[config.mk]
export PLATFORM = ihp-sg13g2
export DESIGN_NAME = prco_fetch
export DESIGN_NICKNAME = d
export VERILOG_FILES = /design/src/rtl/prco_fetch.sv
export SDC_FILE = /design/constraint.sdc
export NUM_CORES = 1
export LEC_CHECK = 0
export ABC_CLOCK_PERIOD_IN_PS = 1600
export BUFFER_PORTS_ARGS = -buffer_cell sg13g2_buf_2
export CELL_PAD_IN_SITES_DETAIL_PLACEMENT = 1
export CELL_PAD_IN_SITES_GLOBAL_PLACEMENT = 1
export CORE_ASPECT_RATIO = 0.75
export CORE_UTILIZATION = 43
export DETAILED_ROUTE_END_ITERATION = 6
export PLACE_DENSITY_LB_ADDON = 0.1
export SYNTH_ARGS = -nofsm -noshare
export SYNTH_HDL_FRONTEND = slang
export SYNTH_SLANG_ARGS = --single-unit
[constraint.sdc]
create_clock -name i_clk -period 1.6 [get_ports i_clk]
set_input_delay 0.24 -clock i_clk [delete_from_list [all_inputs] [get_ports i_clk]]
set_output_delay 0.24 -clock i_clk [all_outputs]
set_load 0.01 [all_outputs]
[src/rtl/prco_fetch.sv]
// -----------------------------------------------------------------------------
// prco_fetch -- instruction fetch unit for the PRCO core.
//
// Walks a word-addressed program counter, issues one instruction-memory read
// at a time, and hands each returned word to the decoder with a one-cycle
// q_ce strobe. A redirect (i_jump) either restarts the fetch at once or, when
// a read is already in flight, marks that read to be discarded on return.
//
// Optional feature (macro PRCO_FETCH_TIMEOUT_EN):
//   defined   -> a 4-bit watchdog counts WAIT cycles; 15 cycles without
//                i_mem_valid sets the sticky q_fault and parks the unit in
//                IDLE until reset.
//   undefined -> no watchdog, q_fault is constant 0, WAIT may last forever.
//
// Ports:
//   i_clk        in   1  clock, all state on posedge
//   i_reset      in   1  synchronous active-high reset
//   i_en         in   1  fetch enable, gates new requests from IDLE/HOLD
//   i_fetch      in   1  decoder pulse: fetch next instruction (HOLD only)
//   i_jump       in   1  redirect strobe
//   i_jump_addr  in  16  redirect target word address
//   q_mem_addr   out 16  instruction memory word address
//   q_mem_re     out  1  one-cycle read strobe per request
//   i_mem_data   in  16  read data, qualified by i_mem_valid
//   i_mem_valid  in   1  read data valid
//   q_instr      out 16  instruction word for the decoder
//   q_ce         out  1  one-cycle pulse: q_instr is new
//   q_pc         out 16  word address of the word in q_instr
//   q_fault      out  1  sticky fetch timeout flag
// -----------------------------------------------------------------------------
module prco_fetch (
  input  logic        i_clk,
  input  logic        i_reset,
  input  logic        i_en,
  input  logic        i_fetch,
  input  logic        i_jump,
  input  logic [15:0] i_jump_addr,
  output logic [15:0] q_mem_addr,
  output logic        q_mem_re,
  input  logic [15:0] i_mem_data,
  input  logic        i_mem_valid,
  output logic [15:0] q_instr,
  output logic        q_ce,
  output logic [15:0] q_pc,
  output logic        q_fault
);

  typedef enum logic [2:0] {
    ST_IDLE  = 3'd0,
    ST_REQ   = 3'd1,
    ST_WAIT  = 3'd2,
    ST_ISSUE = 3'd3,
    ST_HOLD  = 3'd4
  } state_t;

  state_t      state_r;
  logic [15:0] r_pc;    // address of the next word to request
  logic        r_drop;  // in-flight read belongs to a pre-jump address
  logic        fault_s; // unit is locked out by a fetch timeout

`ifdef PRCO_FETCH_TIMEOUT_EN
  logic [3:0]  tmo_cnt_r;
  logic        fault_r;

  assign fault_s = fault_r;
  assign q_fault = fault_r;
`else
  assign fault_s = 1'b0;
  assign q_fault = 1'b0;
`endif

  // Fetch FSM: state, program counter and all registered outputs.
  always_ff @(posedge i_clk) begin
    if (i_reset) begin
      state_r    <= ST_IDLE;
      r_pc       <= 16'h0000;
      r_drop     <= 1'b0;
      q_pc       <= 16'h0000;
      q_instr    <= 16'h0000;
      q_ce       <= 1'b0;
      q_mem_re   <= 1'b0;
      q_mem_addr <= 16'h0000;
`ifdef PRCO_FETCH_TIMEOUT_EN
      tmo_cnt_r  <= 4'd0;
      fault_r    <= 1'b0;
`endif
    end else begin
      // Strobes are single-cycle unless a branch below re-asserts them.
      q_mem_re <= 1'b0;
      q_ce     <= 1'b0;

      case (state_r)
        ST_IDLE: begin
          if (fault_s) begin
            state_r <= ST_IDLE;
          end else if (i_jump) begin
            r_pc       <= i_jump_addr;
            q_mem_addr <= i_jump_addr;
            q_mem_re   <= 1'b1;
            state_r    <= ST_REQ;
          end else if (i_en) begin
            q_mem_addr <= r_pc;
            q_mem_re   <= 1'b1;
            state_r    <= ST_REQ;
          end else begin
            state_r <= ST_IDLE;
          end
        end

        ST_REQ: begin
          // The read goes out this cycle regardless, so a jump here can only
          // mark its response for discard.
          if (i_jump) begin
            r_drop <= 1'b1;
            r_pc   <= i_jump_addr;
          end else begin
            r_drop <= r_drop;
          end
`ifdef PRCO_FETCH_TIMEOUT_EN
          tmo_cnt_r <= 4'd0;
`endif
          state_r <= ST_WAIT;
        end

        ST_WAIT: begin
          if (i_mem_valid) begin
            if (i_jump) begin
              // Response and redirect coincide: the read is complete, so the
              // data is discarded and the new target is requested directly.
              r_drop     <= 1'b0;
              r_pc       <= i_jump_addr;
              q_mem_addr <= i_jump_addr;
              q_mem_re   <= 1'b1;
              state_r    <= ST_REQ;
            end else if (r_drop) begin
              r_drop     <= 1'b0;
              q_mem_addr <= r_pc;
              q_mem_re   <= 1'b1;
              state_r    <= ST_REQ;
            end else begin
              q_instr <= i_mem_data;
              q_pc    <= r_pc;
              r_pc    <= r_pc + 16'd1;
              q_ce    <= 1'b1;
              state_r <= ST_ISSUE;
            end
          end else begin
            if (i_jump) begin
              r_drop <= 1'b1;
              r_pc   <= i_jump_addr;
            end else begin
              r_drop <= r_drop;
            end
`ifdef PRCO_FETCH_TIMEOUT_EN
            // Count 14 means this is the 15th silent WAIT cycle.
            tmo_cnt_r <= tmo_cnt_r + 4'd1;
            if (tmo_cnt_r == 4'd14) begin
              fault_r <= 1'b1;
              r_drop  <= 1'b0;
              state_r <= ST_IDLE;
            end else begin
              fault_r <= fault_r;
            end
`endif
          end
        end

        ST_ISSUE: begin
          // q_ce was raised on entry and fires this cycle even on a jump.
          if (i_jump) begin
            r_pc       <= i_jump_addr;
            q_mem_addr <= i_jump_addr;
            q_mem_re   <= 1'b1;
            state_r    <= ST_REQ;
          end else begin
            state_r <= ST_HOLD;
          end
        end

        ST_HOLD: begin
          if (i_jump) begin
            r_pc       <= i_jump_addr;
            q_mem_addr <= i_jump_addr;
            q_mem_re   <= 1'b1;
            state_r    <= ST_REQ;
          end else if (i_fetch) begin
            if (i_en) begin
              q_mem_addr <= r_pc;
              q_mem_re   <= 1'b1;
              state_r    <= ST_REQ;
            end else begin
              state_r <= ST_IDLE;
            end
          end else begin
            state_r <= ST_HOLD;
          end
        end

        default: begin
          state_r <= ST_IDLE;
        end
      endcase
    end
  end

endmodule

; Word level (Yosys, flattened, before mapping)
; Cells that the tools add are included.
[word_totals]
regBits = 70
latchBits = 0
mem_bits_rw = 0
romBits = 0
inputBits = 38
output_inout_bits = 51
wordCells = 67
n_memories = 0
[op_classes]
addsub = 1
n_mul = 0
div = 0
order_cmp = 0
eq_ne = 9
shifts = 0
muxes = 36
n_bitwise = 4
reduce_logical = 9
[ops]
columns = cell, n
row1 = $mux 16, 12
row2 = $pmux 16 s4, 1
row3 = $pmux 16 s2, 1
row4 = $add 16x1->16 const B, 1
row5 = $pmux 3 s5, 1
row6 = $mux 1, 13
row7 = $mux 3, 4
row8 = $reduce_or 4->1, 2
row9 = $eq 3x2->1 const B, 2
row10 = $ne 3x3->1 const B, 2
row11 = $reduce_and 5->1, 1
row12 = $mux 2, 2
row13 = $ne 2x2->1 const B, 2
row14 = $ne 4x4->1 const B, 1
row15 = $not 1->1, 4
row16 = $pmux 1 s4, 1
row17 = $reduce_and 4->1, 1
row18 = $reduce_bool 2->1, 2
row19 = $reduce_bool 4->1, 1
row20 = $eq 3x1->1 const B, 1
row21 = $eq 3x3->1 const B, 1
row22 = $logic_not 3->1, 1
row23 = $pmux 1 s2, 1
row24 = $reduce_and 2->1, 1

; Logic depth before layout (Yosys ltp)
; Gate-level depths: netlist of the first run.
[logic_depth]
ltp_word = 5
depth_mapped = 8
depth_no_buf = 5

; Least setup slack after synthesis of the first run
; Ideal clock, no wire load.
[synth_timing]
path_kind = input to register
startpoint = input port i_jump
endpoint = register r_pc[13]
arrival_time_ns = 1.018
path_slack_ns = 0.447
cell_stages = 6
n_path_buf = 2
cell_sequence = buf_4 nor4_2 buf_8 nand4_1 a21oi_1 a221oi_1
[synth_between]
elab_chain_len = 3
word_cells_on_any_way = 6
classes_between = eq/ne: 1 / mux: 4 / reduce/logical: 1
[synth_lines]
columns = element, line_no
row1 = start: declaration, 36  ; input logic i_jump,
row2 = "$mux 16, on equally long branches", n/a
row3 = $mux 16, 126  ; if (i_mem_valid) begin
row4 = $pmux 16 s2, 92  ; case (state_r)
row5 = end signal: assignment, 97  ; r_pc <= i_jump_addr;
row6 = end signal: assignment, 131  ; r_pc <= i_jump_addr;
row7 = end signal: assignment, 143  ; r_pc <= r_pc + 16'd1;
row8 = end: declaration, 57  ; logic [15:0] r_pc;
; Several ways; a longest one is shown, not always the timed one.
; A chain may end at the register's enable or synchronous reset.

; Final worst setup path of the first run
[layout_timing]
startpoint = register r_pc[0]
endpoint = register r_pc[11]
[layout_between]
elab_chain_len = 5
[layout_lines]
columns = element, line_no
row1 = start signal: assignment, 97
row2 = start signal: assignment, 115  ; r_pc <= i_jump_addr;
row3 = start signal: assignment, 131
row4 = $add 16x1->16, 143
row5 = $mux 16, 135  ; end else if (r_drop) begin
row6 = $mux 16, 127  ; if (i_jump) begin
row7 = $mux 16, 126
row8 = $pmux 16 s2, 92
; Every way passes these cells. The select of a mux whose other input is x is not followed.

==> out/results.txt, run 1 <==
Largest net degree at the start of global routing = 17
Die H = 144 um
Core area = 15300 um2
Vias = 3380
Metal4 WL = 216 um
Number of max-cap violations = 0
Violated checks = fanout limit
WP data required = 1.76 ns
Setup_tns = 0 ns
Max H-tree Level = 4
Slowest cell on crit path = dfrbpq_1
Drt via density = 5.47
Routed wl Metal3 = 6290 um
Crit end category = register
Area after DPL = 8090 um2
Die width = 180 um
Final setup viols = 0
Syn_area_per_cell = 16.0 um2
Ys Warns = 1
# diodes = 0
Post-synthesis register bit count = 70
Status = complete, but fails checks
WP data arrival = 1.57 ns
Fillers = 1062
Wl on Metal2 = 9150 um
Port Buffers = 87
DR pass1 iterations = 4
Post-route ant nets = 0
Crit path kind = reg -> reg
WL final = 15700 um
Initial core utilization = 0.443
Cts repair resizes = 0
Worst-path cell chain = and3_1, and3_1, buf_1, nand4_1, a21oi_1, a221oi_1
Tmin final = 1.41 ns
Initial detailed-routing violation count = 194
Yosys top cell by area = dfrbpq_1
Synth cell types = 30
Fmax = 709 MHz
PwrDens = 597 nW/um2
Residual DRC = 0
I/O pins = 89
Final period util = 0.881
Top_reg_cell synth = dfrbpq_1
Postcts setup bufs = 0
Final Hold Fails = 0
Buffer depth of the longest clock path = 2
Vias in the first global route = 3715
Synth top area share = 0.506
Share of layout cells above drive strength 1 = 0.180
Antenna violations before repair = 0
Final nets = 648
Least-Margin Pin Slew = 0.246 ns
HP Class = in -> reg
Max Clock Skew = 0.0103 ns
Tap cells = 0
Global-route wire length before repair = 25000 um
Relative slew margins = 0.902
CTS sink count = 70
# rows = 28
Leakage = 386 nW
Max-fanout violation count = 1
Clock transition at path regs = 0.03 ns
VDD IR max = 10.1 mV
Root Driver = buf_8
Cts hold-fix bufs = 0
Largest stage delay on the critical path = 0.26 ns
Pwr Total = 5.31 mW
GRT Util Overall = 0.0862
CTS tree = done
Syn Inst Count = 424
Most common cell on crit path = and3_1
Slew Limit Fails = 0
Wire length per cell = 25.3 um
Worst Setup Start Kind = register
Sequential fraction of the synthesis area = 0.506
Fin area = 8900 um2
Skew-Pair Late Insertion Delay = 0.30 ns
RSZ-0062 raised after global routing = false
Area contributors post-synth = dfrbpq_1 (51%), a21oi_1 (7.9%), nand2_1 (7.7%)
CP max FO = 8
Final HPWL DP = 12200 um
Layout area overhead = 31.3%
Global route overflow = 0
DIE AREA = 25900 um2
Global placer's final weighted congestion = 0.476
Mapped Area = 6780 um2
CTS buffer count = 17
==> report_power, final <==
| part | internal (mW) | total (mW) | switching, mW |
|---|---|---|---|
| clock | 1.51 | 2.16 | 0.645 |
| sequential | 2.54 | 2.61 | 0.0690 |
| combinational | 0.251 | 0.547 | 0.295 |
| total | 4.31 | 5.31 | 1.01 |
==> layout by cell type (no fill, tap or decap), types with 20 or more instances in the layout <==
cell / Yosys / final
nor2_1: 30 / 30
buf_1: 15 / 39
nor2b_1: 21 / 21
tiehi: 1 / 70
o21ai_1: 20 / 20
inv_1: 10 / 20
dfrbpq_1: 70 / 70
a21oi_1: 59 / 59
nor3_1: 21 / 21
buf_2: 10 / 88
nand2_1: 72 / 72
==> final cells by class <==
cell class,count,area [um2],area share
clock buffers,17,749,0.0842
flip-flops and latches,70,3430,0.385
inverters,10,54.4,0.00612
multi-input cells,310,2950,0.332
tie cells,71,515,0.0579
repair buffers,130,1140,0.128
clock inverters,10,54.4,0.00612
==> path summary, 6_finish.rpt <==
check | from | endpoint | slack (ns) | depth (start not counted)
max | r_pc[0] | r_pc[11] | 0.19 | 6
min | i_mem_data[11] | q_instr[11] | 0.11 | 3
max reg2reg | r_pc[0] | r_pc[11] | 0.19 | 6
min reg2reg | q_instr[2] | q_instr[2] | 0.30 | 2
==> through the flow <==
step | hold slack (ns) | utilization | worst slack (ns) | cells
3_3_place_gp | 0.285 | 0.529 | 0.230 | 591
2_1_floorplan | 0.282 | - | 0.447 | 493
5_1_grt | 0.0953 | 0.582 | 0.0633 | 618
4_1_cts | 0.0929 | 0.582 | 0.173 | 618
3_5_place_dp | 0.292 | 0.529 | 0.176 | 591
6_report | 0.112 | 0.582 | 0.190 | 618
==> synthesized netlist by cell type, types with 5 or more instances <==
master and instances:
o21ai_1 20, buf_2 10, nand4_1 6, and2_1 8
mux2_1 17, nand2b_1 7, nor2b_1 21, inv_1 10
nor3_1 21, a22oi_1 10, nor2_1 30, a21oi_1 59
buf_1 15, a221oi_1 10, nand2_1 72, dfrbpq_1 70
or2_1 6, nand3_1 5
==> layer usage <==
| metal | GRT usage | share of wire | vias to the layer above |
|---|---|---|---|
| Metal1 | - | - | 1831 |
| Metal4 | 0 | 0.014 | 0 |
| Metal3 | 0.124 | 0.40 | 46 |
| Metal5 | 0 | 0 | - |
| Metal2 | 0.233 | 0.58 | 1503 |
==> sequential cells by signal, summed over array words and instances (netlist names) <==
name and flops:
q_ce 1, state_r 3, q_mem_re 1, r_drop 1, q_mem_addr 16, r_pc 16, q_pc 16, q_instr 16
==> logic make-up (layout without fill, tap and decap cells) <==
logic type / after synthesis / in the layout / share of synthesized area
buffers and inverters: 42 / 167 / 0.0565
multiplexers: 17 / 17 / 0.0455
flip-flops: 70 / 70 / 0.506
AND/OR/NAND/NOR: 190 / 190 / 0.239
AO/OA/AOI/OAI: 103 / 103 / 0.151
other: 2 / 71 / 0.00214
==> critical path: cells and delay by family (launching register included) <==
kind	cells	cell delay (ns)
AO/OA/AOI/OAI	2	0.23
AND/OR/NAND/NOR	3	0.60
flip-flops	1	0.26
buffers and inverters	1	0.18
Power figures use the tool's default switching activity.
==> run 2, diff against run 1 <==
Settings changed: ABC_AREA set to 1, CORE_UTILIZATION 43 to 42.
==> run 2 against run 1 <==
Net effect:
- core utilization is 1.2 points lower
- final area is 2.8% lower
- highest routed layer unchanged
- sequential cell count stayed put
- total power is 1.6% lower
- area after synthesis is 3.6% lower
- largest cell class unchanged
- largest power group unchanged
- worst hold slack worse by 0.0057 ns
- the run still ends with fanout limit unresolved
- synthesized cell count is 2.8% higher
- global-route usage is 0.24 points lower
- fmax is 2.3% lower
- worst setup slack worse by 0.033 ns
- clock power hardly changed
- sequential power hardly changed
==> out/results.txt, run 2 <==
Area of the multi-input gates = 2440 um2 (was 2950 um2)
Global route overflow = 0 (unchanged)
Initial detailed-routing violation count = 164 (was 194)
Yosys top cell by area = dfrbpq_1 (unchanged)
Violated checks = fanout limit (unchanged)
CTS sink count = 70 (unchanged)
Vias = 3338 (was 3380)
RSZ-0062 raised after global routing = false (unchanged)
Vias in the first global route = 3744 (was 3715)
Wire length per cell = 24.0 um (was 25.3 um)
Max Clock Skew = 0.00568 ns (was 0.0103 ns)
Commonest non-fill, non-tap cell in the layout = buf_2 (unchanged)
WL final = 15200 um (was 15700 um)
CP max FO = 6 (was 8)
Residual DRC = 0 (unchanged)
Postcts setup bufs = 0 (unchanged)
Drt via density = 5.26 (was 5.47)
Max-fanout violation count = 1 (unchanged)
Relative slew margins = 0.874 (was 0.902)
PwrDens = 604 nW/um2 (was 597 nW/um2)
Core area = 15200 um2 (was 15300 um2)
Buffer depth of the longest clock path = 2 (unchanged)
Global-route wire length before repair = 24100 um (was 25000 um)
Final HPWL DP = 12000 um (was 12200 um)
Clock transition at path regs = 0.03 ns (about the same)
Delay-heaviest family, CP = simple AND/OR/NAND/NOR gates (unchanged)
Fmax = 693 MHz (was 709 MHz)
VDD IR max = 17.5 mV (was 10.1 mV)
Final period util = 0.902 (was 0.881)
WP data arrival = 1.61 ns (was 1.57 ns)
Cts hold-fix bufs = 0 (unchanged)
Max H-tree Level = 4 (unchanged)
Slowest cell on crit path = dfrbpq_1 (unchanged)
Synth top cells by count = a21oi_1 (84), o21ai_1 (80), dfrbpq_1 (70), inv_1 (51), nand2_1 (47) (was nand2_1 (72), dfrbpq_1 (70), a21oi_1 (59), nor2_1 (30))
Antenna violations before repair = 0 (unchanged)
Number of max-cap violations = 0 (unchanged)
Most common cell on crit path = nand2_1 (was and3_1)
Mapped Area = 6530 um2 (was 6780 um2)
I/O pins = 89 (unchanged)
Root Driver = buf_8 (unchanged)
Setup_tns = 0 ns (unchanged)
DIE AREA = 25600 um2 (was 25900 um2)
Final setup viols = 0 (unchanged)
Largest net degree at the start of global routing = 17 (unchanged)
Worst Setup Start Kind = register (unchanged)
Die H = 143 um (was 144 um)
Syn_area_per_cell = 15.0 um2 (was 16.0 um2)
Final nets = 664 (was 648)
DR pass1 iterations = 4 (unchanged)
Tmin final = 1.44 ns (was 1.41 ns)
Top-count cell post-synth = a21oi_1 (was nand2_1)
Tap cells = 0 (unchanged)
# diodes = 0 (unchanged)
Syn Inst Count = 436 (was 424)
HP Class = in -> reg (unchanged)
Post-route ant nets = 0 (unchanged)
Layout area overhead = 32.4% (was 31.3%)
Share of layout cells above drive strength 1 = 0.191 (was 0.180)
Cts repair resizes = 0 (unchanged)
Final Hold Fails = 0 (unchanged)
Slew Limit Fails = 0 (unchanged)
Area contributors post-synth = dfrbpq_1 (52%), a21oi_1 (12%), o21ai_1 (11%) (was dfrbpq_1 (51%), a21oi_1 (7.9%), nand2_1 (7.7%))
Synth cell types = 26 (was 30)
Least-Margin Pin Slew = 0.316 ns (was 0.246 ns)
Crit end category = register (unchanged)
CTS tree = done (unchanged)
Skew-Pair Late Insertion Delay = 0.29 ns (was 0.30 ns)
Leakage = 396 nW (was 386 nW)
CTS buffer count = 17 (unchanged)
Synth top area share = 0.525 (was 0.506)
Fillers = 1069 (was 1062)
Post-synthesis register bit count = 70 (unchanged)
Die width = 179 um (was 180 um)
Top_reg_cell synth = dfrbpq_1 (unchanged)
Area after DPL = 7850 um2 (was 8090 um2)
Global placer's final weighted congestion = 0.502 (was 0.476)
Port Buffers = 87 (unchanged)
# rows = 28 (unchanged)
Initial core utilization = 0.430 (was 0.443)
Register area = 3430 um2 (unchanged)
Fin area = 8650 um2 (was 8900 um2)
GRT Util Overall = 0.0838 (was 0.0862)
WP data required = 1.76 ns (about the same)
Ys Warns = 1 (unchanged)
Status = complete, but fails checks (unchanged)
Critical path buffers and inverters = 2 (was 1)
Sequential fraction of the synthesis area = 0.525 (was 0.506)
Worst-path cell chain = inv_4, nor3_2, nand3_1, buf_1, nor2_2, nand2_1, o21ai_1, nand2_1, a21oi_1 (was and3_1, and3_1, buf_1, nand4_1, a21oi_1, a221oi_1)
Most frequent cells in the layout = buf_2 (92), a21oi_1 (84), o21ai_1 (80) (was buf_2 (88), nand2_1 (72), dfrbpq_1 (70), tiehi (70), a21oi_1 (59))
Crit path kind = reg -> reg (unchanged)
Largest stage delay on the critical path = 0.22 ns (was 0.26 ns)
-- run 2: cells by family after synthesis --
logic type / count (synthesis) / share of synthesized area
buffers and inverters: 82 / 0.0994
AO/OA/AOI/OAI: 166 / 0.231
other: 2 / 0.00222
AND/OR/NAND/NOR: 115 / 0.139
multiplexers: 1 / 0.00278
flip-flops: 70 / 0.525
-- run 2: layout make-up --
class                   instances  area share
tie cells                      71      0.0596
clock buffers                  17      0.0866
repair buffers                129       0.132
inverters                      55      0.0367
flip-flops and latches         70       0.396
multi-input cells             282       0.282
clock inverters                10     0.00629
-- run 2: stage by stage --
stage	util	total power, mW	cells	hold WS [ns]	setup WS, ns
CTS	0.569	5.27	634	0.0915	0.187
global route	0.569	5.43	634	0.0941	0.00585
global placement	0.516	3.07	607	0.280	0.234
floorplan	-	2.88	505	0.285	0.489
finish	0.569	5.23	634	0.106	0.157
detailed placement	0.516	3.08	607	0.283	0.163
-- run 2: power breakdown --
group	internal, mW	switching [mW]	total, mW
sequential	2.54	0.0558	2.60
combinational	0.176	0.288	0.464
clock	1.51	0.652	2.16
-- run 2: worst paths after layout --
check,slack [ns],startpoint,end,cells past startpoint
worst max-delay path,0.16,state_r[1],r_pc[5],9
worst min-delay path,0.11,i_jump,state_r[2],2
worst max register to register,0.16,state_r[1],r_pc[5],9
worst min register to register,0.29,q_pc[10],q_pc[10],2
-- run 2: routing by layer --
metal	wire (um)	GRT usage	part of all wire	vias to the layer above
Metal5	0	0	0	-
Metal4	123	0	0.0081	0
Metal3	7410	0.147	0.49	24
Metal2	7660	0.193	0.50	1494
Metal1	-	-	-	1820
==> run 3, diff against run 2 <==
Settings changed: ABC_CLOCK_PERIOD_IN_PS 1600 to 1500.
Clock period 1.6 ns to 1.5 ns, I/O delays scaled along.
==> run 3 against run 2 <==
Net effect:
- the flow still finishes with violations (fanout limit)
- largest cell class unchanged
- critical endpoint is now r_pc[15]
- register-to-register slack lost 0.03 ns
- via count grew 2.1%
- worst setup slack lost 0.026 ns
- highest routed layer is now Metal5
==> out/results.txt, run 3 (synthesis gave the netlist of run 2 again) <==
Slew Limit Fails = 0 (unchanged)
Core area = 15200 um2 (unchanged)
Routed wl Metal3 = 7480 um (was 7410 um)
Largest stage delay on the critical path = 0.21 ns (was 0.22 ns)
Wl on Metal2 = 7860 um (was 7660 um)
Die H = 143 um (unchanged)
CTS sink count = 70 (unchanged)
Vias in the first global route = 3883 (was 3744)
DIE AREA = 25600 um2 (unchanged)
PwrDens = 638 nW/um2 (was 604 nW/um2)
Die width = 179 um (unchanged)
Commonest non-fill, non-tap cell in the layout = buf_2 (unchanged)
Initial core utilization = 0.430 (unchanged)
Final setup viols = 0 (unchanged)
Tap cells = 0 (unchanged)
# diodes = 0 (unchanged)
Metal2 usage = 0.194 (was 0.193)
CTS tree = done (unchanged)
Initial detailed-routing violation count = 188 (was 164)
Final Hold Fails = 0 (unchanged)
Status = complete, but fails checks (unchanged)
Root Driver = buf_8 (unchanged)
Crit path kind = reg -> reg (unchanged)
Global placer's final weighted congestion = 0.498 (was 0.502)
Max-fanout violation count = 1 (unchanged)
Fin area = 8730 um2 (was 8650 um2)
CP max FO = 4 (was 6)
Number of max-cap violations = 0 (unchanged)
VDD IR max = 10.1 mV (was 17.5 mV)
Share of layout cells above drive strength 1 = 0.191 (about the same)
CTS buffer count = 17 (unchanged)
WL final = 15500 um (was 15200 um)
Largest net degree at the start of global routing = 17 (unchanged)
Least-Margin Pin Slew = 0.209 ns (was 0.316 ns)
Max H-tree Level = 4 (unchanged)
Wire length per cell = 24.0 um (about the same)
Post-route ant nets = 0 (unchanged)
Reg2Reg Setup Slack = 0.13 ns (was 0.16 ns)
Final period util = 0.912 (was 0.902)
Metal4 usage = 0 (unchanged)
Vias = 3408 (was 3338)
HP Class = in -> reg (unchanged)
Setup_tns = 0 ns (unchanged)
Port Buffers = 87 (unchanged)
WP data arrival = 1.54 ns (was 1.61 ns)
Skew-Pair Late Insertion Delay = 0.30 ns (was 0.29 ns)
Global-route wire length before repair = 24400 um (was 24100 um)
Violated checks = fanout limit (unchanged)
# rows = 28 (unchanged)
Drt via density = 5.29 (was 5.26)
Antenna violations before repair = 0 (unchanged)
Layout area overhead = 33.5% (was 32.4%)
Final nets = 674 (was 664)
Busiest grt layer = Metal2 (unchanged)
Relative slew margins = 0.917 (was 0.874)
Slowest cell on crit path = dfrbpq_1 (unchanged)
Clock transition at path regs = 0.03 ns (about the same)
DR pass1 iterations = 6 (was 4)
Worst-path cell chain = nand3_1, nor2_1, nand3_1, buf_1, inv_1, nand3_1, o21ai_1, a21oi_1 (was inv_4, nor3_2, nand3_1, buf_1, nor2_2, nand2_1, o21ai_1, nand2_1, a21oi_1)
Leakage = 386 nW (was 396 nW)
Tmin final = 1.37 ns (was 1.44 ns)
Worst Setup Start Kind = register (unchanged)
Buffer depth of the longest clock path = 2 (unchanged)
Fmax = 731 MHz (was 693 MHz)
Area after DPL = 7890 um2 (was 7850 um2)
GRT Util Overall = 0.0844 (was 0.0838)
Final HPWL DP = 12200 um (was 12000 um)
Metal4 WL = 106 um (was 123 um)
Residual DRC = 0 (unchanged)
Most frequent cells in the layout = buf_2 (94), a21oi_1 (84), o21ai_1 (80) (was buf_2 (92), a21oi_1 (84), o21ai_1 (80))
Crit end category = register (unchanged)
Grt Metal3 use = 0.148 (was 0.147)
Max Clock Skew = 0.00941 ns (was 0.00568 ns)
I/O pins = 89 (unchanged)
Global route overflow = 0 (unchanged)
Most common cell on crit path = nand3_1 (was nand2_1)
Pwr Total = 5.57 mW (was 5.23 mW)
RSZ-0062 raised after global routing = false (unchanged)
WP data required = 1.67 ns (was 1.76 ns)
[run 3: cell count changes in the layout (fill, tap and decap cells not counted)]
cell / change
buf_1: +9
buf_2: +2
buf_4: -1
nor3_1: -1
nor3_2: +1
[run 3: area by class of cell]
class | instances | area, um2
tie | 71 | 515
inverter | 55 | 318
sequential | 70 | 3430
multi-input combinational | 282 | 2450
clock inverter | 10 | 54.4
clock buffer | 17 | 749
fill | 1093 | 6460
timing repair buffer | 139 | 1210
[run 3: critical path: cells and delay by family, from the launching register on]
family / cells / cell delay [ns]
buffers and inverters: 2 / 0.17
flip-flops: 1 / 0.21
AO/OA/AOI/OAI: 2 / 0.21
AND/OR/NAND/NOR: 4 / 0.66
[run 3: what timing repair did]
item                                   4_1_cts  5_1_grt
resized for setup                            0        1
setup endpoints to repair                    0        2
endpoints found under the hold margin        0        0
hold buffers                                 0        0
setup buffers                                0        3
[run 3: worst paths after layout]
kind	end	depth (start not counted)	start
worst min-delay path	state_r[2]	2	i_jump
worst max register to register	r_pc[15]	8	r_pc[3]
worst max-delay path	r_pc[15]	8	r_pc[3]
worst min register to register	q_pc[10]	2	q_pc[10]
[run 3: metal layers]
layer / vias to the layer above / share of wire
Metal5: - / 0.00013
Metal3: 34 / 0.48
Metal2: 1536 / 0.51
Metal4: 2 / 0.0069
Metal1: 1836 / -
[run 3: per-stage QoR]
step	instances	hold WS (ns)	util	setup WS, ns
after floorplan	505	0.278	-	0.389
after global placement	614	0.278	0.520	0.179
after detailed placement	614	0.288	0.520	0.108
after CTS	641	0.0769	0.573	0.0928
after global routing	644	0.0805	0.574	0.0261
final	644	0.100	0.574	0.131
[run 3: power by group]
group / switching, mW / internal, mW
combinational: 0.309 / 0.189
sequential: 0.0599 / 2.71
clock: 0.685 / 1.61
